### src/rtl/pila_param_pkg.sv
// Shared stack definitions: WRAP mode encoding, operation decode and the clog2 helper.
// Pure constants and functions; no state, no latency, no flow control.
package pila_param_pkg;

    localparam int WRAP_REJECT    = 0;
    localparam int WRAP_OVERWRITE = 1;

    typedef enum logic [1:0] {
        OP_IDLE    = 2'b00,
        OP_POP     = 2'b01,
        OP_PUSH    = 2'b10,
        OP_REPLACE = 2'b11
    } stk_op_e;

    function automatic int clog2(input int value);
        int r;
        r = 0;
        for (int i = 0; i < 31; i++) begin
            if ((1 << i) < value) begin
                r = i + 1;
            end
        end
        return r;
    endfunction

    function automatic stk_op_e decode_op(input logic push, input logic pop);
        stk_op_e op;
        case ({push, pop})
            2'b10:   op = OP_PUSH;
            2'b01:   op = OP_POP;
            2'b11:   op = OP_REPLACE;
            default: op = OP_IDLE;
        endcase
        return op;
    endfunction

endpackage

### src/rtl/pila_param_mem.sv
// Stack storage: DEPTH x WIDTH array, one synchronous write port, one asynchronous read port.
// Write lands on the rising edge; read is combinational; never stalls. Contents are not reset.
module pila_mem
    import pila_param_pkg::*;
#(
    parameter int WIDTH = 10,
    parameter int DEPTH = 8,
    localparam int AW   = clog2(DEPTH)
)(
    input  logic             clk,
    input  logic             we,
    input  logic [AW-1:0]    waddr,
    input  logic [WIDTH-1:0] wdata,
    input  logic [AW-1:0]    raddr,
    output logic [WIDTH-1:0] rdata
);

    logic [WIDTH-1:0] mem_q [DEPTH];

    always_ff @(posedge clk) begin
        if (we) begin
            mem_q[waddr] <= wdata;
        end
    end

    assign rdata = mem_q[raddr];

endmodule

### src/rtl/pila_param.sv
// Parameterised LIFO (return-address stack) with show-ahead top, sticky overflow/underflow.
// Push visible on top next cycle, pop is zero-latency; never stalls (full/empty push/pop flagged).
module pila_param
    import pila_param_pkg::*;
#(
    parameter int WIDTH  = 10,
    parameter int DEPTH  = 8,
    parameter int WRAP   = WRAP_REJECT,
    localparam int CNT_W = clog2(DEPTH + 1),
    localparam int AW    = clog2(DEPTH)
)(
    input  logic             clk,
    input  logic             reset,
    input  logic             push,
    input  logic             pop,
    input  logic             clr_err,
    input  logic [WIDTH-1:0] inpush,
    output logic [WIDTH-1:0] top,
    output logic [CNT_W-1:0] count,
    output logic             empty,
    output logic             full,
    output logic             overflow,
    output logic             underflow
);

    logic [AW-1:0]    tos_q, tos_d;
    logic [CNT_W-1:0] count_q, count_d;
    logic             overflow_q, overflow_d;
    logic             underflow_q, underflow_d;

    logic [AW-1:0]    tos_inc, tos_dec;
    logic             is_empty, is_full;
    logic             mem_we;
    logic [AW-1:0]    mem_waddr;
    logic [WIDTH-1:0] mem_rdata;
    stk_op_e          op;

    assign op       = decode_op(push, pop);
    assign is_empty = (count_q == '0);
    assign is_full  = (count_q == CNT_W'(DEPTH));

    // Explicit wrap so non-power-of-two depths index correctly.
    assign tos_inc = (tos_q == AW'(DEPTH - 1)) ? '0 : tos_q + AW'(1);
    assign tos_dec = (tos_q == '0) ? AW'(DEPTH - 1) : tos_q - AW'(1);

    always_comb begin
        tos_d       = tos_q;
        count_d     = count_q;
        overflow_d  = clr_err ? 1'b0 : overflow_q;
        underflow_d = clr_err ? 1'b0 : underflow_q;
        mem_we      = 1'b0;
        mem_waddr   = tos_q;

        case (op)
            OP_PUSH: begin
                if (!is_full) begin
                    tos_d     = tos_inc;
                    count_d   = count_q + CNT_W'(1);
                    mem_we    = 1'b1;
                    mem_waddr = tos_inc;
                end else begin
                    overflow_d = 1'b1;
                    // In overwrite mode the slot after tos holds the oldest entry.
                    if (WRAP == WRAP_OVERWRITE) begin
                        tos_d     = tos_inc;
                        mem_we    = 1'b1;
                        mem_waddr = tos_inc;
                    end
                end
            end
            OP_POP: begin
                if (!is_empty) begin
                    tos_d   = tos_dec;
                    count_d = count_q - CNT_W'(1);
                end else begin
                    underflow_d = 1'b1;
                end
            end
            OP_REPLACE: begin
                if (!is_empty) begin
                    mem_we    = 1'b1;
                    mem_waddr = tos_q;
                end else begin
                    tos_d     = tos_inc;
                    count_d   = CNT_W'(1);
                    mem_we    = 1'b1;
                    mem_waddr = tos_inc;
                end
            end
            default: begin
            end
        endcase
    end

    always_ff @(posedge clk or posedge reset) begin
        if (reset) begin
            tos_q       <= AW'(DEPTH - 1);
            count_q     <= '0;
            overflow_q  <= 1'b0;
            underflow_q <= 1'b0;
        end else begin
            tos_q       <= tos_d;
            count_q     <= count_d;
            overflow_q  <= overflow_d;
            underflow_q <= underflow_d;
        end
    end

    pila_mem #(
        .WIDTH (WIDTH),
        .DEPTH (DEPTH)
    ) u_mem (
        .clk   (clk),
        .we    (mem_we & ~reset),
        .waddr (mem_waddr),
        .wdata (inpush),
        .raddr (tos_q),
        .rdata (mem_rdata)
    );

    assign top       = is_empty ? '0 : mem_rdata;
    assign count     = count_q;
    assign empty     = is_empty;
    assign full      = is_full;
    assign overflow  = overflow_q;
    assign underflow = underflow_q;

endmodule
### config.mk
export PLATFORM = asap7
export DESIGN_NAME = pila_param
export DESIGN_NICKNAME = d
export VERILOG_FILES = /design/src/rtl/pila_param_pkg.sv /design/src/rtl/pila_param_mem.sv /design/src/rtl/pila_param.sv
export SDC_FILE = /design/constraint.sdc
export NUM_CORES = 1
export LEC_CHECK = 0
export ABC_AREA = 1
export BUFFER_PORTS_ARGS = -buffer_cell BUFx2_ASAP7_75t_R
export CORE_ASPECT_RATIO = 2
export CORE_MARGIN = 2.5
export CORE_UTILIZATION = 55
export CORNER = BC
export CTS_CLUSTER_SIZE = 8
export DETAILED_ROUTE_END_ITERATION = 12
export PLACE_DENSITY = 0.75
export SYNTH_ARGS = -nofsm -noshare
export SYNTH_HDL_FRONTEND = slang
export SYNTH_SLANG_ARGS = --single-unit
### constraint.sdc
# times in ps, capacitances in fF
create_clock -name clk -period 275 [get_ports clk]
set_input_delay 13.75 -clock clk [delete_from_list [all_inputs] [get_ports clk]]
set_output_delay 13.75 -clock clk [all_outputs]
set_load 0.5 [all_outputs]
* Yosys cells after proc, flatten, opt, wreduce, memory -nomap -nowiden *
Memory sizes are Yosys's and may differ from the RTL's.
Index checks and enable logic that the tools add are counted.

cells by class
  reductions and logical operators = 5
  add/subtract/negate cells = 4
  bitwise gates (word level) = 2
  multiplexer cells = 23
  equal/unequal tests = 11

operator list
  operator                                             number
  two-way mux 3 bit                                    5
  two-way mux 4 bit                                    3
  one-hot mux 4 bit (3 select lines)                   1
  two-way mux 10 bit                                   1
  two-way mux 1 bit                                    9
  one-hot mux 3 bit (3 select lines)                   1
  equality test 2 bit, second input constant           4
  inequality test 2 bit, second input constant         3
  one-hot mux 2 bit (3 select lines)                   1
  one-hot mux 3 bit (2 select lines)                   1
  adder 4 x 1 -> 4 bit, second input constant          1
  equality test 2 x 1 -> 1 bit, second input constant  2
  equality test 4 bit, second input constant           1
  logical NOT 4 bit                                    1
  AND reduction 4 bit                                  1
  subtractor 4 x 1 -> 4 bit, second input constant     1
  adder 3 x 1 -> 3 bit, second input constant          1
  equality test 3 bit, second input constant           1
  logical NOT 3 bit                                    1
  nonzero test 3 bit                                   1
  subtractor 3 x 1 -> 3 bit, second input constant     1
  one-hot mux 1 bit (2 select lines)                   1
  AND reduction 2 bit                                  1
  bitwise AND 1 bit                                    1
  inverter 1 bit                                       1

storage, ports and cells
  register bits after elaboration = 9
  input bits = 15
  memory bits (writable) = 80
  memories = 1
  output and inout bits = 18
  logic and storage cells = 50

memory list
  name         depth  bits a word  read ports  clocked after Yosys merged registers in  wr ports  line                  text
  u_mem.mem_q  8      10           1           0                                        1         pila_param_mem.sv:18  logic [WIDTH-1:0] mem_q [DEPTH];

* Logic depth before layout (Yosys ltp) *
Gate-level depths: netlist of run 1.

  word-level depth = 7
  gate-level depth with buffers = 12

* Hierarchy *
From an unflattened synthesis of run 1, not the netlist that was laid out.

second synthesis, totals
  cell total of the unflattened synthesis = 623
  area, all modules = 76.078 µm²

by module, submodules not included
  module      times used  area an instance (µm²)  sequential area each (µm²)  cells each
  pila_mem    1           61.513                  23.328                      498
  pila_param  1           14.565                  3.412                       125

* Worst setup path after synthesis of run 1 *
No wires, ideal clock.

  kind = register to register
  start point = register count_q[0], in the netlist count[0]
  end point = memory u_mem.mem_q[4][0]
  library setup time = 15.3 ps
  arrival time = 221.7 ps
  slack = 38.0 ps
  stages on the path, launching flop included = 11
  path buffers = 1
  clock period less this slack = 237.0 ps
  cell sequence = DFFASRHQNx1 > INVx2 > NOR2x2 > NAND2x2 > NAND2x1 > AOI21x1 > NOR2x2 > NAND2x1 > BUFx2 > OAI21x1 > NAND2x1

between the ends
  word-level cells in the longest chain between the ends = 6
  elaborated cells between the ends (all ways) = 10

RTL lines
  item                                     line                  text
  from (decl)                              pila_param.sv:27      logic [CNT_W-1:0] count_q, count_d;
  from (signal assigned)                   pila_param.sv:103     count_q <= count_d;
  equality test 4 bit                      pila_param.sv:40      assign is_full = (count_q == CNT_W'(DEPTH));
  two-way mux 1 bit                        pila_param.sv:56      if (!is_full) begin
  one-hot mux 1 bit (2 select lines)       pila_param.sv:54      case (op)
  bitwise AND 1 bit                        pila_param.sv:114     .we (mem_we & ~reset),
  two-way mux 1 bit                        pila_param_mem.sv:21  if (we) begin
  two-way mux 1 bit (implied by the code)  pila_param_mem.sv:22  mem_q[waddr] <= wdata;
  to (decl)                                pila_param_mem.sv:18

Parallel ways exist; a longest one is shown, timed or not.

* Worst setup path after layout of run 1 *
  start point = register tos_q[0]
  end point = output top[5]

between the ends
  word-level cells in the longest chain between the ends = 2

RTL lines
  item                    line               text
  from (decl)             pila_param.sv:26   logic [AW-1:0] tos_q, tos_d;
  from (signal assigned)  pila_param.sv:97   tos_q <= AW'(DEPTH - 1);
  from (signal assigned)  pila_param.sv:102  tos_q <= tos_d;
  memory (8 x 10 bit)     --
  two-way mux 10 bit      pila_param.sv:121  assign top = is_empty ? '0 : mem_rdata;
  to (decl)               pila_param.sv:18   output logic [WIDTH-1:0] top,

Every way passes these cells.

==> results of run 1 <==
-- power breakdown --
group | total [mW] | switching [mW] | internal [mW] | leakage (nW)
registers | 1.05 | 0.160 | 0.891 | 13.7
clock network | 0.337 | 0.167 | 0.171 | 1.58
logic | 2.10 | 1.30 | 0.799 | 39.6
total | 3.49 | 1.63 | 1.86 | 54.8
-- worst register-to-register path: stages (launching register included) --
cell and delay (ps):
DFFASRHQNx1 63, NAND2x2 17, INVx1 17, NAND2x2 15, NAND2x1 15, AOI21x1 14, NAND2x1 15, NOR2x2 15
BUFx6f 22, NAND3x1 62, NAND2x1 9
-- synthesized netlist by cell type, drive strengths merged --
master	instances	area, µm²
DFFASRHQN	9	3.412
AO21	3	0.2624
AND3	2	0.1750
NAND3	80	12.83
TIEHI	1	0.04374
AO32	22	2.566
AOI22	2	0.2916
DFFHQN	80	23.33
FA	1	0.2041
XNOR2	1	0.1604
OA21	27	2.756
AOI221	1	0.2041
BUF	60	5.190
AO22	10	1.312
XOR2	3	0.4811
NAND2	168	15.16
OR3	1	0.08748
NOR3	2	0.3208
NOR2	24	2.449
AND2	5	0.4374
AO221	1	0.1458
OAI22	1	0.1458
AOI21	11	1.283
INV	109	4.928
OAI21	91	10.61
-- sequential cells by signal, indices dropped and copies added, names as in the netlist --
signal,count
u_mem.mem_q,80
count,4
tos_q,3
overflow,1
underflow,1
-- worst paths after layout --
path                                   startpoint                 to  slack [ps]  cells after the start
min in group asynchronous                   reset           overflow           4                      4
worst max-delay path                     tos_q[0]             top[5]           4                      6
worst min register to register  u_mem.mem_q[4][2]  u_mem.mem_q[4][2]          43                      3
worst min-delay path                          pop           tos_q[2]           3                      4
max in group asynchronous                   reset           tos_q[0]         235                      4
worst max register to register           count[0]  u_mem.mem_q[2][9]           9                     10
-- routing by layer --
metal,global-route usage,vias to the layer above,share of wire
M1,-,2351,-
M2,0.1382,3345,0.32
M3,0.1699,283,0.58
M4,0.01525,28,0.080
M5,0.01822,0,0.022
M6,0,0,0
M7,0,-,0
-- cells by family (layout without fill, tap and decap cells) --
kind of cell	count (synthesis)	in the layout	share of synthesized area
xor gates and xnor gates	4	4	0.007225
other	1	9	0.0004926
buffers and inverters	169	200	0.1140
adders and majority gates	1	1	0.002299
and+or+nand+nor	282	282	0.3544
AOI/OAI and AO/OA	169	169	0.2205
DFF	89	89	0.3011
-- what timing repair did --
action	CTS	global route
endpoints found under the hold margin	87	0
hold buffers	14	0
setup endpoints to repair	8	5
gates resized for setup	2	3
setup buffers	1	0
-- final cells by class --
| class | count | area (µm²) |
|---|---|---|
| sequential | 89 | 26.74 |
| tap | 130 | 3.791 |
| multi-input combinational | 456 | 51.89 |
| clock buffer | 14 | 1.837 |
| clock inverter | 1 | 0.07290 |
| timing repair buffer | 76 | 6.794 |
| fill | 895 | 59.91 |
| inverter | 109 | 4.943 |
| tie | 9 | 0.3937 |
-- per-stage QoR --
step / hold WS, ps / std cells
after global routing: 1.695 / 884
final: 2.945 / 884
after CTS: 0.8538 / 884
after floorplan: 11.71 / 723
after global placement: 30.31 / 854
after detailed placement: 30.82 / 854
==> reports/metrics.csv, run 1 <==
stage,metric,value,unit
status,result of the run,"complete, no violations",
worst_hold_path,min-delay worst type,in2reg,
clock_network,buffer levels on the longest clock path,2,
routing,total DRC errors in the routed layout,0,
floorplanning,std cell rows,65,
synth,"Seq/Total Area, Yosys",0.3011,
synth,Synth cell types,32,
sta,final number of hold-violating endpoints,0,
clock_network,CTS Sinks,89,
worst_setup_path,category of the critical setup timing path,reg2out,
synth,summed instance area of the synthesized netlist,88.79,µm²
sta,summed negative setup slack over all endpoints,0,ps
routing,DR WL M3,1076,µm
placement,half-perimeter wire length after placement,1372,µm
worst_setup_path,crit-path leading delay family,compound AO/OA/AOI/OAI gates,
worst_setup_path,arrival time worst endpoint,258,ps
power_and_ir_drop,worst IR drop on VDD,9.595,mV
floorplanning,core footprint,156.4,µm²
finish,share of the core filled with cells,0.6169,
power_and_ir_drop,power consumption,3.491,mW
worst_setup_path,required time worst endpoint,261,ps
routing,post-detailed-route wirelength per cell,2.117,µm
routing,DR iter-0 viols,86,
sta,RSZ-0062 raised after global routing,false,
routing,via density per instance,6.795,
sta,Final period util,0.9871,
floorplanning,area enclosed by the die boundary,321.2,µm²
clock_network,TritonCTS clock tree,done,
sta,"Slew Viols, Final",0,
finish,number of nets in the final layout,766,
worst_setup_path,slowest cell delay on critical path,52,ps
worst_setup_path,CP Max Fanout,42,
clock_network,root cell of the clock tree,BUFx4,
job,maximum capacitance violations,0,
clock_network,clock latency reported for the late side of the worst-skew pair,49,ps
sta,measured slew at the worst slew-check pin,102.7,ps
clock_network,Num CTS Buffers,9,
routing,Pre-antenna DRT Iters,4,
floorplanning,total I/O pin count,33,
clock_network,CTS clock-pin slew for the worst setup and hold paths,20,ps
worst_setup_path,total buffers and inverters traversed by the critical path,3,
routing,Antenna Nets Post-Route,0,
finish,"most common cell after layout, fill and taps aside",NAND2x1,
sta,Final Critical Period,271.5,ps
worst_setup_path,cell with the largest stage delay on the worst path,DFFASRHQNx1,
placement,cell area after placement,93.33,µm²
clock_network,maximum level of the CTS H-tree,3,
global_route,number of global-route vias before repair,5864,
synth,average cell area after synthesis,0.1242,µm²
sta,min setup slack post-route,3.544,ps
routing,Final Routed Wirelength,1871,µm
sta,achievable clock frequency,3.684,GHz
synth,Yosys warning total,1,
finish,layout cell share with drive strength beyond 1,0.1989,
worst_setup_path,element type at the critical path start,register,
worst_setup_path,ordered cell list for the critical path,INVx2 -> BUFx10 -> OA21x2 -> AO32x1 -> AO22x1 -> BUFx2,
global_route,global-route total usage across every layer,0.07185,
sta,Slew headroom,0.6789,
floorplanning,Horiz. Die Dim,13.98,µm
sta,final setup skew,3.323,ps
sta,number of setup violations in the final report,0,
finish,most frequent cells in the layout,"NAND2x1, INVx1, OAI21x1",
worst_setup_path,type of element capturing the critical path,primary output,
routing,via count,6007,
global_route,grt total ovfl,0,
routing,DRT M2 WL,602,µm
floorplanning,floorplan die height,22.97,µm
placement,total of buffers placed on input and output ports,32,
global_route,first-pass GRT wire length,2998,µm
synth,Synth Instances,715,
power_and_ir_drop,Power per Cell Area,36190,nW/µm²
finish,antenna cell count,0,
routing,M4 wire length,149,µm
floorplanning,starting density of the core,0.5678,
placement,Placer Congestion,0.5664,
power_and_ir_drop,leakage power of the design,54.85,nW
placement,placement-stage worst setup slack,22.25,ps
finish,final instance area,96.46,µm²
synth,number of storage elements in the synthesis netlist,89,
global_route,pin count of the biggest net entering global routing,43,
finish,Layout Area Growth over Synthesis,8.637,%
No activity file was read; power rests on OpenSTA's default activity.
==> inputs of run 2 (changes only) <==
==> constraint.sdc (replaced) <==
# times in ps, capacitances in fF
create_clock -name clk -period 275 [get_ports clk]
set_input_delay 55 -clock clk [delete_from_list [all_inputs] [get_ports clk]]
set_output_delay 55 -clock clk [all_outputs]
set_load 0.5 [all_outputs]
==> run 2 against run 1 <==
- the flow now finishes with violations (setup timing)
- total power grew 5.5%
- sequential power hardly changed
- clock power is 5% lower
- register-to-register slack about the same
- hold slack gained 17 ps
- fmax fell by 2.0%
- first-iteration DRC count rose by 9.3%
==> reports/metrics.csv, run 2 (synthesis results as in run 1) <==
stage,metric,value,unit
status,result of the run,"complete, but fails checks",
status,violations in the final reports,setup timing,
sta,achievable clock frequency,3.610,GHz
worst_setup_path,slowest cell delay on critical path,52,ps
clock_network,buffer levels on the longest clock path,2,
finish,# fillers,844,
power_and_ir_drop,proportion of power drawn by the clock network,0.087,
routing,Pre-antenna DRT Iters,4,
sta,"Slew Viols, Final",0,
power_and_ir_drop,Gate power share,0.632,
sta,Final period util,1.007,
sta,RSZ-0062 raised after global routing,true,
sta,min setup slack post-route,-1.985,ps
power_and_ir_drop,leakage power of the design,57.33,nW
routing,DR WL M3,1141,µm
global_route,number of global-route vias before repair,5833,
worst_setup_path,cell with the largest stage delay on the worst path,DFFASRHQNx1,
worst_setup_path,category of the critical setup timing path,reg2out,
placement,total of buffers placed on input and output ports,32,
sta,final number of hold-violating endpoints,0,
sta,measured slew at the worst slew-check pin,113.8,ps
clock_network,TritonCTS clock tree,done,
floorplanning,total I/O pin count,33,
floorplanning,starting density of the core,0.5678,
worst_setup_path,element type at the critical path start,register,
placement,Placer Congestion,0.5590,
power_and_ir_drop,worst IR drop on VDD,10.34,mV
finish,most frequent cells in the layout,"NAND2x1, INVx1, OAI21x1",
finish,antenna cell count,0,
sta,number of setup violations in the final report,5,
power_and_ir_drop,reported net switching power,1.708,mW
global_route,M4 capacity usage during global routing,0.01414,
global_route,grt total ovfl,0,
finish,"most common cell after layout, fill and taps aside",NAND2x1,
clock_network,clock latency reported for the late side of the worst-skew pair,49,ps
clock_network,CTS Sinks,89,
worst_setup_path,total buffers and inverters traversed by the critical path,4,
clock_network,count of hold buffers inserted by post-cts repair,0,
worst_setup_path,crit-path leading delay family,compound AO/OA/AOI/OAI gates,
global_route,grt M3 use,0.1771,
clock_network,root cell of the clock tree,BUFx4,
routing,via count,6123,
placement,half-perimeter wire length after placement,1410,µm
worst_setup_path,type of element capturing the critical path,primary output,
floorplanning,Horiz. Die Dim,13.98,µm
sta,final setup skew,3.203,ps
finish,layout cell share with drive strength beyond 1,0.2189,
global_route,pin count of the biggest net entering global routing,41,
worst_setup_path,CP Max Fanout,6,
floorplanning,core footprint,156.4,µm²
finish,register name with the most flops,u_mem.mem_q,
routing,DR iter-0 viols,94,
job,maximum capacitance violations,0,
routing,DRT M2 WL,642,µm
clock_network,Num CTS Buffers,9,
sta,Slew headroom,0.6443,
power_and_ir_drop,fraction of power spent switching nets,0.4640,
routing,total DRC errors in the routed layout,0,
worst_setup_path,arrival time worst endpoint,222,ps
power_and_ir_drop,power consumption,3.681,mW
global_route,global-route total usage across every layer,0.07506,
power_and_ir_drop,sequential share of power,0.281,
worst_setup_path,Crit path top cell by count,BUFx3,
floorplanning,area enclosed by the die boundary,321.2,µm²
worst_setup_path,required time worst endpoint,220,ps
sta,summed negative setup slack over all endpoints,-7.452,ps
worst_setup_path,ordered cell list for the critical path,INVx3 -> BUFx3 -> BUFx12f -> OA21x2 -> AO32x1 -> AO22x2 -> BUFx3,
global_route,global-route layer with the greatest usage,M3,
clock_network,maximum level of the CTS H-tree,3,
clock_network,CTS clock-pin slew for the worst setup and hold paths,21,ps
global_route,first-pass GRT wire length,3074,µm
global_route,global-route track usage on M2,0.1452,
worst_hold_path,min-delay worst type,in2reg,
routing,Antenna Nets Post-Route,0,
routing,post-detailed-route wirelength per cell,2.258,µm
power_and_ir_drop,Power per Cell Area,37360,nW/µm²
floorplanning,floorplan die height,22.97,µm
floorplanning,std cell rows,65,
routing,Final Routed Wirelength,2016,µm
routing,via density per instance,6.857,
power_and_ir_drop,cell-internal power,1.973,mW
routing,M4 wire length,169,µm
finish,number of nets in the final layout,774,
sta,Final Critical Period,277.0,ps
finish,Largest register FFs,80,
finish,Layout Area Growth over Synthesis,10.97,%
-- run 2: cell count changes in the layout (fill, tap and decap cells not counted), moves of 2 or more --
cell / delta
BUFx2: -21
BUFx3: +15
BUFx6f: +9
AO22x1: -6
AO22x2: +6
BUFx12f: +3
BUFx4f: +2
INVx3: +2
-- run 2: path summary, 6_finish.rpt --
| check | slack (ps) | cells after the start | endpoint | from |
|---|---|---|---|---|
| setup / recovery | -2 | 7 | top[7] | tos_q[0] |
| hold / removal | 20 | 3 | underflow | clr_err |
| setup reg to reg | 10 | 9 | u_mem.mem_q[3][8] | count[2] |
| hold reg to reg | 43 | 3 | u_mem.mem_q[0][3] | u_mem.mem_q[0][3] |
| max in group asynchronous | 218 | 2 | tos_q[1] | reset |
| min in group asynchronous | 20 | 2 | underflow | reset |
-- run 2: metrics by stage --
step / setup slack [ps] / hold WS, ps / util / cell area, µm² / std cells
2_1_floorplan: 38.03 / 41.58 / - / 89.14 / 723
3_3_place_gp: 18.84 / 42.43 / 0.6007 / 93.94 / 857
3_5_place_dp: 18.13 / 42.56 / 0.6007 / 93.94 / 857
4_1_cts: -3.696 / 17.98 / 0.6213 / 97.15 / 883
5_1_grt: -8.620 / 19.05 / 0.6301 / 98.53 / 893
6_report: -1.985 / 20.09 / 0.6301 / 98.53 / 893
-- run 2: area by class of cell --
cell class | instances | area, µm² | area share
clock buffers | 13 | 1.531 | 0.01554
clock inverters | 3 | 0.2624 | 0.002664
inverters | 109 | 4.972 | 0.05046
multi-input cells | 456 | 52.04 | 0.5281
flip-flops and latches | 89 | 26.74 | 0.2714
well taps | 130 | 3.791 | 0.03847
tie cells | 9 | 0.3937 | 0.003995
repair buffers | 84 | 8.806 | 0.08938
-- run 2: per-layer routing --
| layer | vias up | share of wire |
|---|---|---|
| M2 | 3376 | 0.32 |
| M4 | 37 | 0.084 |
| M3 | 338 | 0.57 |
| M7 | - | 0.00099 |
| M6 | 2 | 0 |
| M1 | 2368 | - |
| M5 | 2 | 0.030 |
-- run 2: repair_timing --
item / in CTS / in global routing
setup buffers: 6 / 7
gates resized for setup: 14 / 22
endpoints found under the setup margin: 10 / 10
pin swaps: 0 / 13
cloned: 4 / 3
-- run 2: power groups by stage --
stage	Clock, mW	Combinational (mW)	Sequential (mW)
4_1_cts	0.322	2.23	1.04
6_report	0.321	2.32	1.04
3_3_place_gp	0	2.10	1.07
5_1_grt	0.336	2.42	1.05
2_1_floorplan	0	1.78	1.06
3_5_place_dp	0	2.12	1.08
-- run 2: worst reg2reg max path: stages (launching register included) --
cell and delay, ps:
DFFASRHQNx1 53, BUFx3 22, AND2x2 22, NAND2x2 19
NOR2x1 14, OAI21x1 16, AOI21x1 16, BUFx6f 29
NAND3x1 64, NAND2x1 9
==> inputs of run 3 (changes only) <==
--- a/config.mk
+++ b/config.mk
@@ -9,11 +9,11 @@
 export BUFFER_PORTS_ARGS = -buffer_cell BUFx2_ASAP7_75t_R
 export CORE_ASPECT_RATIO = 2
 export CORE_MARGIN = 2.5
-export CORE_UTILIZATION = 55
+export CORE_UTILIZATION = 62
 export CORNER = BC
 export CTS_CLUSTER_SIZE = 8
 export DETAILED_ROUTE_END_ITERATION = 12
-export PLACE_DENSITY = 0.75
+export PLACE_DENSITY = 0.82
 export SYNTH_ARGS = -nofsm -noshare
 export SYNTH_HDL_FRONTEND = slang
 export SYNTH_SLANG_ARGS = --single-unit
==> run 3 against run 2 <==
- the flow still finishes with violations (setup timing)
- sequential power is essentially flat
- via count about the same
- die area fell by 8.1%
- clock power is 20% higher
- flip-flop and latch count is the same
- final cell count shrank 1.6%
- setup slack lost 0.63 ps
- critical endpoint is now top[1]
- combinational power is 3% lower
- wire length decreased by 3.1%
- critical path depth down 1
- global-route usage is 0.48 points higher
==> reports/metrics.csv, run 3 (synthesis results as in run 1) <==
stage,metric,value,unit
status,result of the run,"complete, but fails checks",
status,violations in the final reports,setup timing,
clock_network,maximum level of the CTS H-tree,3,
worst_setup_path,cell with the largest stage delay on the worst path,DFFASRHQNx1,
clock_network,CTS Sinks,89,
sta,final setup skew,3.508,ps
placement,Placer Congestion,0.5407,
sta,Slew headroom,0.6920,
finish,Largest register FFs,80,
worst_setup_path,required time worst endpoint,220,ps
routing,Pre-antenna DRT Iters,3,
clock_network,Num CTS Buffers,9,
sta,Final Critical Period,277.6,ps
worst_setup_path,ordered cell list for the critical path,INVx3 -> BUFx12f -> OA21x2 -> AO32x1 -> AO22x1 -> BUFx2,
sta,RSZ-0062 raised after global routing,true,
routing,Antenna Nets Post-Route,0,
floorplanning,core footprint,138.7,µm²
power_and_ir_drop,power consumption,3.674,mW
sta,min setup slack post-route,-2.619,ps
routing,DRT M2 WL,613,µm
worst_setup_path,category of the critical setup timing path,reg2out,
worst_setup_path,type of element capturing the critical path,primary output,
clock_network,clock latency reported for the late side of the worst-skew pair,50,ps
floorplanning,total I/O pin count,33,
placement,total of buffers placed on input and output ports,32,
worst_setup_path,arrival time worst endpoint,223,ps
power_and_ir_drop,leakage power of the design,57.12,nW
finish,layout cell share with drive strength beyond 1,0.2074,
placement,cell area after placement,94.03,µm²
worst_setup_path,slowest cell delay on critical path,53,ps
global_route,grt total ovfl,0,
sta,summed negative setup slack over all endpoints,-6.042,ps
floorplanning,Horiz. Die Dim,13.46,µm
power_and_ir_drop,worst IR drop on VDD,9.948,mV
sta,achievable clock frequency,3.602,GHz
floorplanning,starting density of the core,0.6400,
clock_network,buffer levels on the longest clock path,2,
clock_network,TritonCTS clock tree,done,
routing,via count,6122,
floorplanning,floorplan die height,21.92,µm
placement,instance count after placement with tap cells included,852,
power_and_ir_drop,Power per Cell Area,37470,nW/µm²
worst_setup_path,crit-path leading delay family,compound AO/OA/AOI/OAI gates,
sta,final number of hold-violating endpoints,0,
finish,number of nets in the final layout,768,
clock_network,CTS clock-pin slew for the worst setup and hold paths,21,ps
finish,Layout Area Growth over Synthesis,10.44,%
placement,half-perimeter wire length after placement,1355,µm
global_route,global-route total usage across every layer,0.07981,
finish,register name with the most flops,u_mem.mem_q,
clock_network,root cell of the clock tree,BUFx4,
worst_hold_path,min-delay worst type,in2async,
global_route,number of global-route vias before repair,5941,
routing,DR iter-0 viols,74,
job,maximum capacitance violations,0,
routing,M4 wire length,178,µm
worst_setup_path,CP Max Fanout,12,
finish,antenna cell count,0,
worst_setup_path,total buffers and inverters traversed by the critical path,3,
worst_setup_path,element type at the critical path start,register,
worst_setup_path,flop-to-flop setup slack,10,ps
routing,DR WL M3,1113,µm
global_route,first-pass GRT wire length,3002,µm
floorplanning,std cell rows,61,
sta,measured slew at the worst slew-check pin,98.56,ps
routing,post-detailed-route wirelength per cell,2.223,µm
finish,post-layout instance count excluding filler cells,879,
floorplanning,area enclosed by the die boundary,295.1,µm²
finish,"most common cell after layout, fill and taps aside",NAND2x1,
sta,Final period util,1.010,
finish,# fillers,736,
sta,"Slew Viols, Final",0,
routing,Final Routed Wirelength,1954,µm
global_route,pin count of the biggest net entering global routing,41,
finish,most frequent cells in the layout,"NAND2x1, INVx1, OAI21x1",
routing,total DRC errors in the routed layout,0,
routing,via density per instance,6.965,
finish,final instance area,98.07,µm²
sta,number of setup violations in the final report,5,
## run 3: cell count changes in the layout (fill, tap and decap cells not counted)
cell	change
BUFx6f	-8
AO22x1	+4
AO22x2	-4
BUFx24	+3
BUFx12	-2
BUFx4f	+2
BUFx2	+1
BUFx3	-1
BUFx4	-1
INVx3	-1
INVx5	+1
## run 3: timing repair
| item | in CTS | in global routing |
|---|---|---|
| gates cloned | 3 | 0 |
| setup buffers | 7 | 1 |
| pin swaps | 0 | 3 |
| endpoints found under the hold margin | 0 | 0 |
| hold buffers | 0 | 0 |
| setup endpoints to repair | 10 | 10 |
| resized for setup | 15 | 7 |
## run 3: cell type report
| class | count | area (µm²) | area share |
|---|---|---|---|
| multi-input combinational | 456 | 51.98 | 0.5300 |
| sequential | 89 | 26.74 | 0.2727 |
| timing repair buffer | 78 | 8.106 | 0.08266 |
| inverter | 109 | 4.972 | 0.05070 |
| tap | 122 | 3.558 | 0.03628 |
| clock buffer | 13 | 2.027 | 0.02067 |
| tie | 9 | 0.3937 | 0.004014 |
| clock inverter | 3 | 0.2916 | 0.002974 |
## run 3: per-stage QoR
stage            util  hold WS (ps)  worst slack [ps]
6_report       0.7068         17.14            -2.619
4_1_cts        0.7047         17.17            0.1131
3_5_place_dp   0.6777         42.73             20.55
2_1_floorplan       -         41.58             38.03
5_1_grt        0.7068         17.00            -6.879
3_3_place_gp   0.6777         42.38             22.60
## run 3: final timing paths
check | startpoint | depth (start not counted) | endpoint
hold reg to reg | u_mem.mem_q[4][5] | 3 | u_mem.mem_q[4][5]
min in group clk | clr_err | 3 | overflow
setup / recovery | tos_q[0] | 6 | top[1]
max in group asynchronous | reset | 2 | tos_q[0]
hold / removal | reset | 2 | overflow
setup reg to reg | count[2] | 10 | u_mem.mem_q[4][2]
## run 3: where the power goes
| part | internal (mW) | switching, mW | total (mW) |
|---|---|---|---|
| Clock | 0.200 | 0.184 | 0.384 |
| Sequential | 0.890 | 0.146 | 1.04 |
| Combinational | 0.885 | 1.37 | 2.25 |
| Total | 1.98 | 1.70 | 3.67 |
## run 3: per-layer routing
metal / vias up / GRT usage
M6: 0 / 0
M2: 3379 / 0.1554
M5: 2 / 0.02089
M7: - / 0
M3: 350 / 0.1886
M4: 35 / 0.01499
M1: 2356 / -
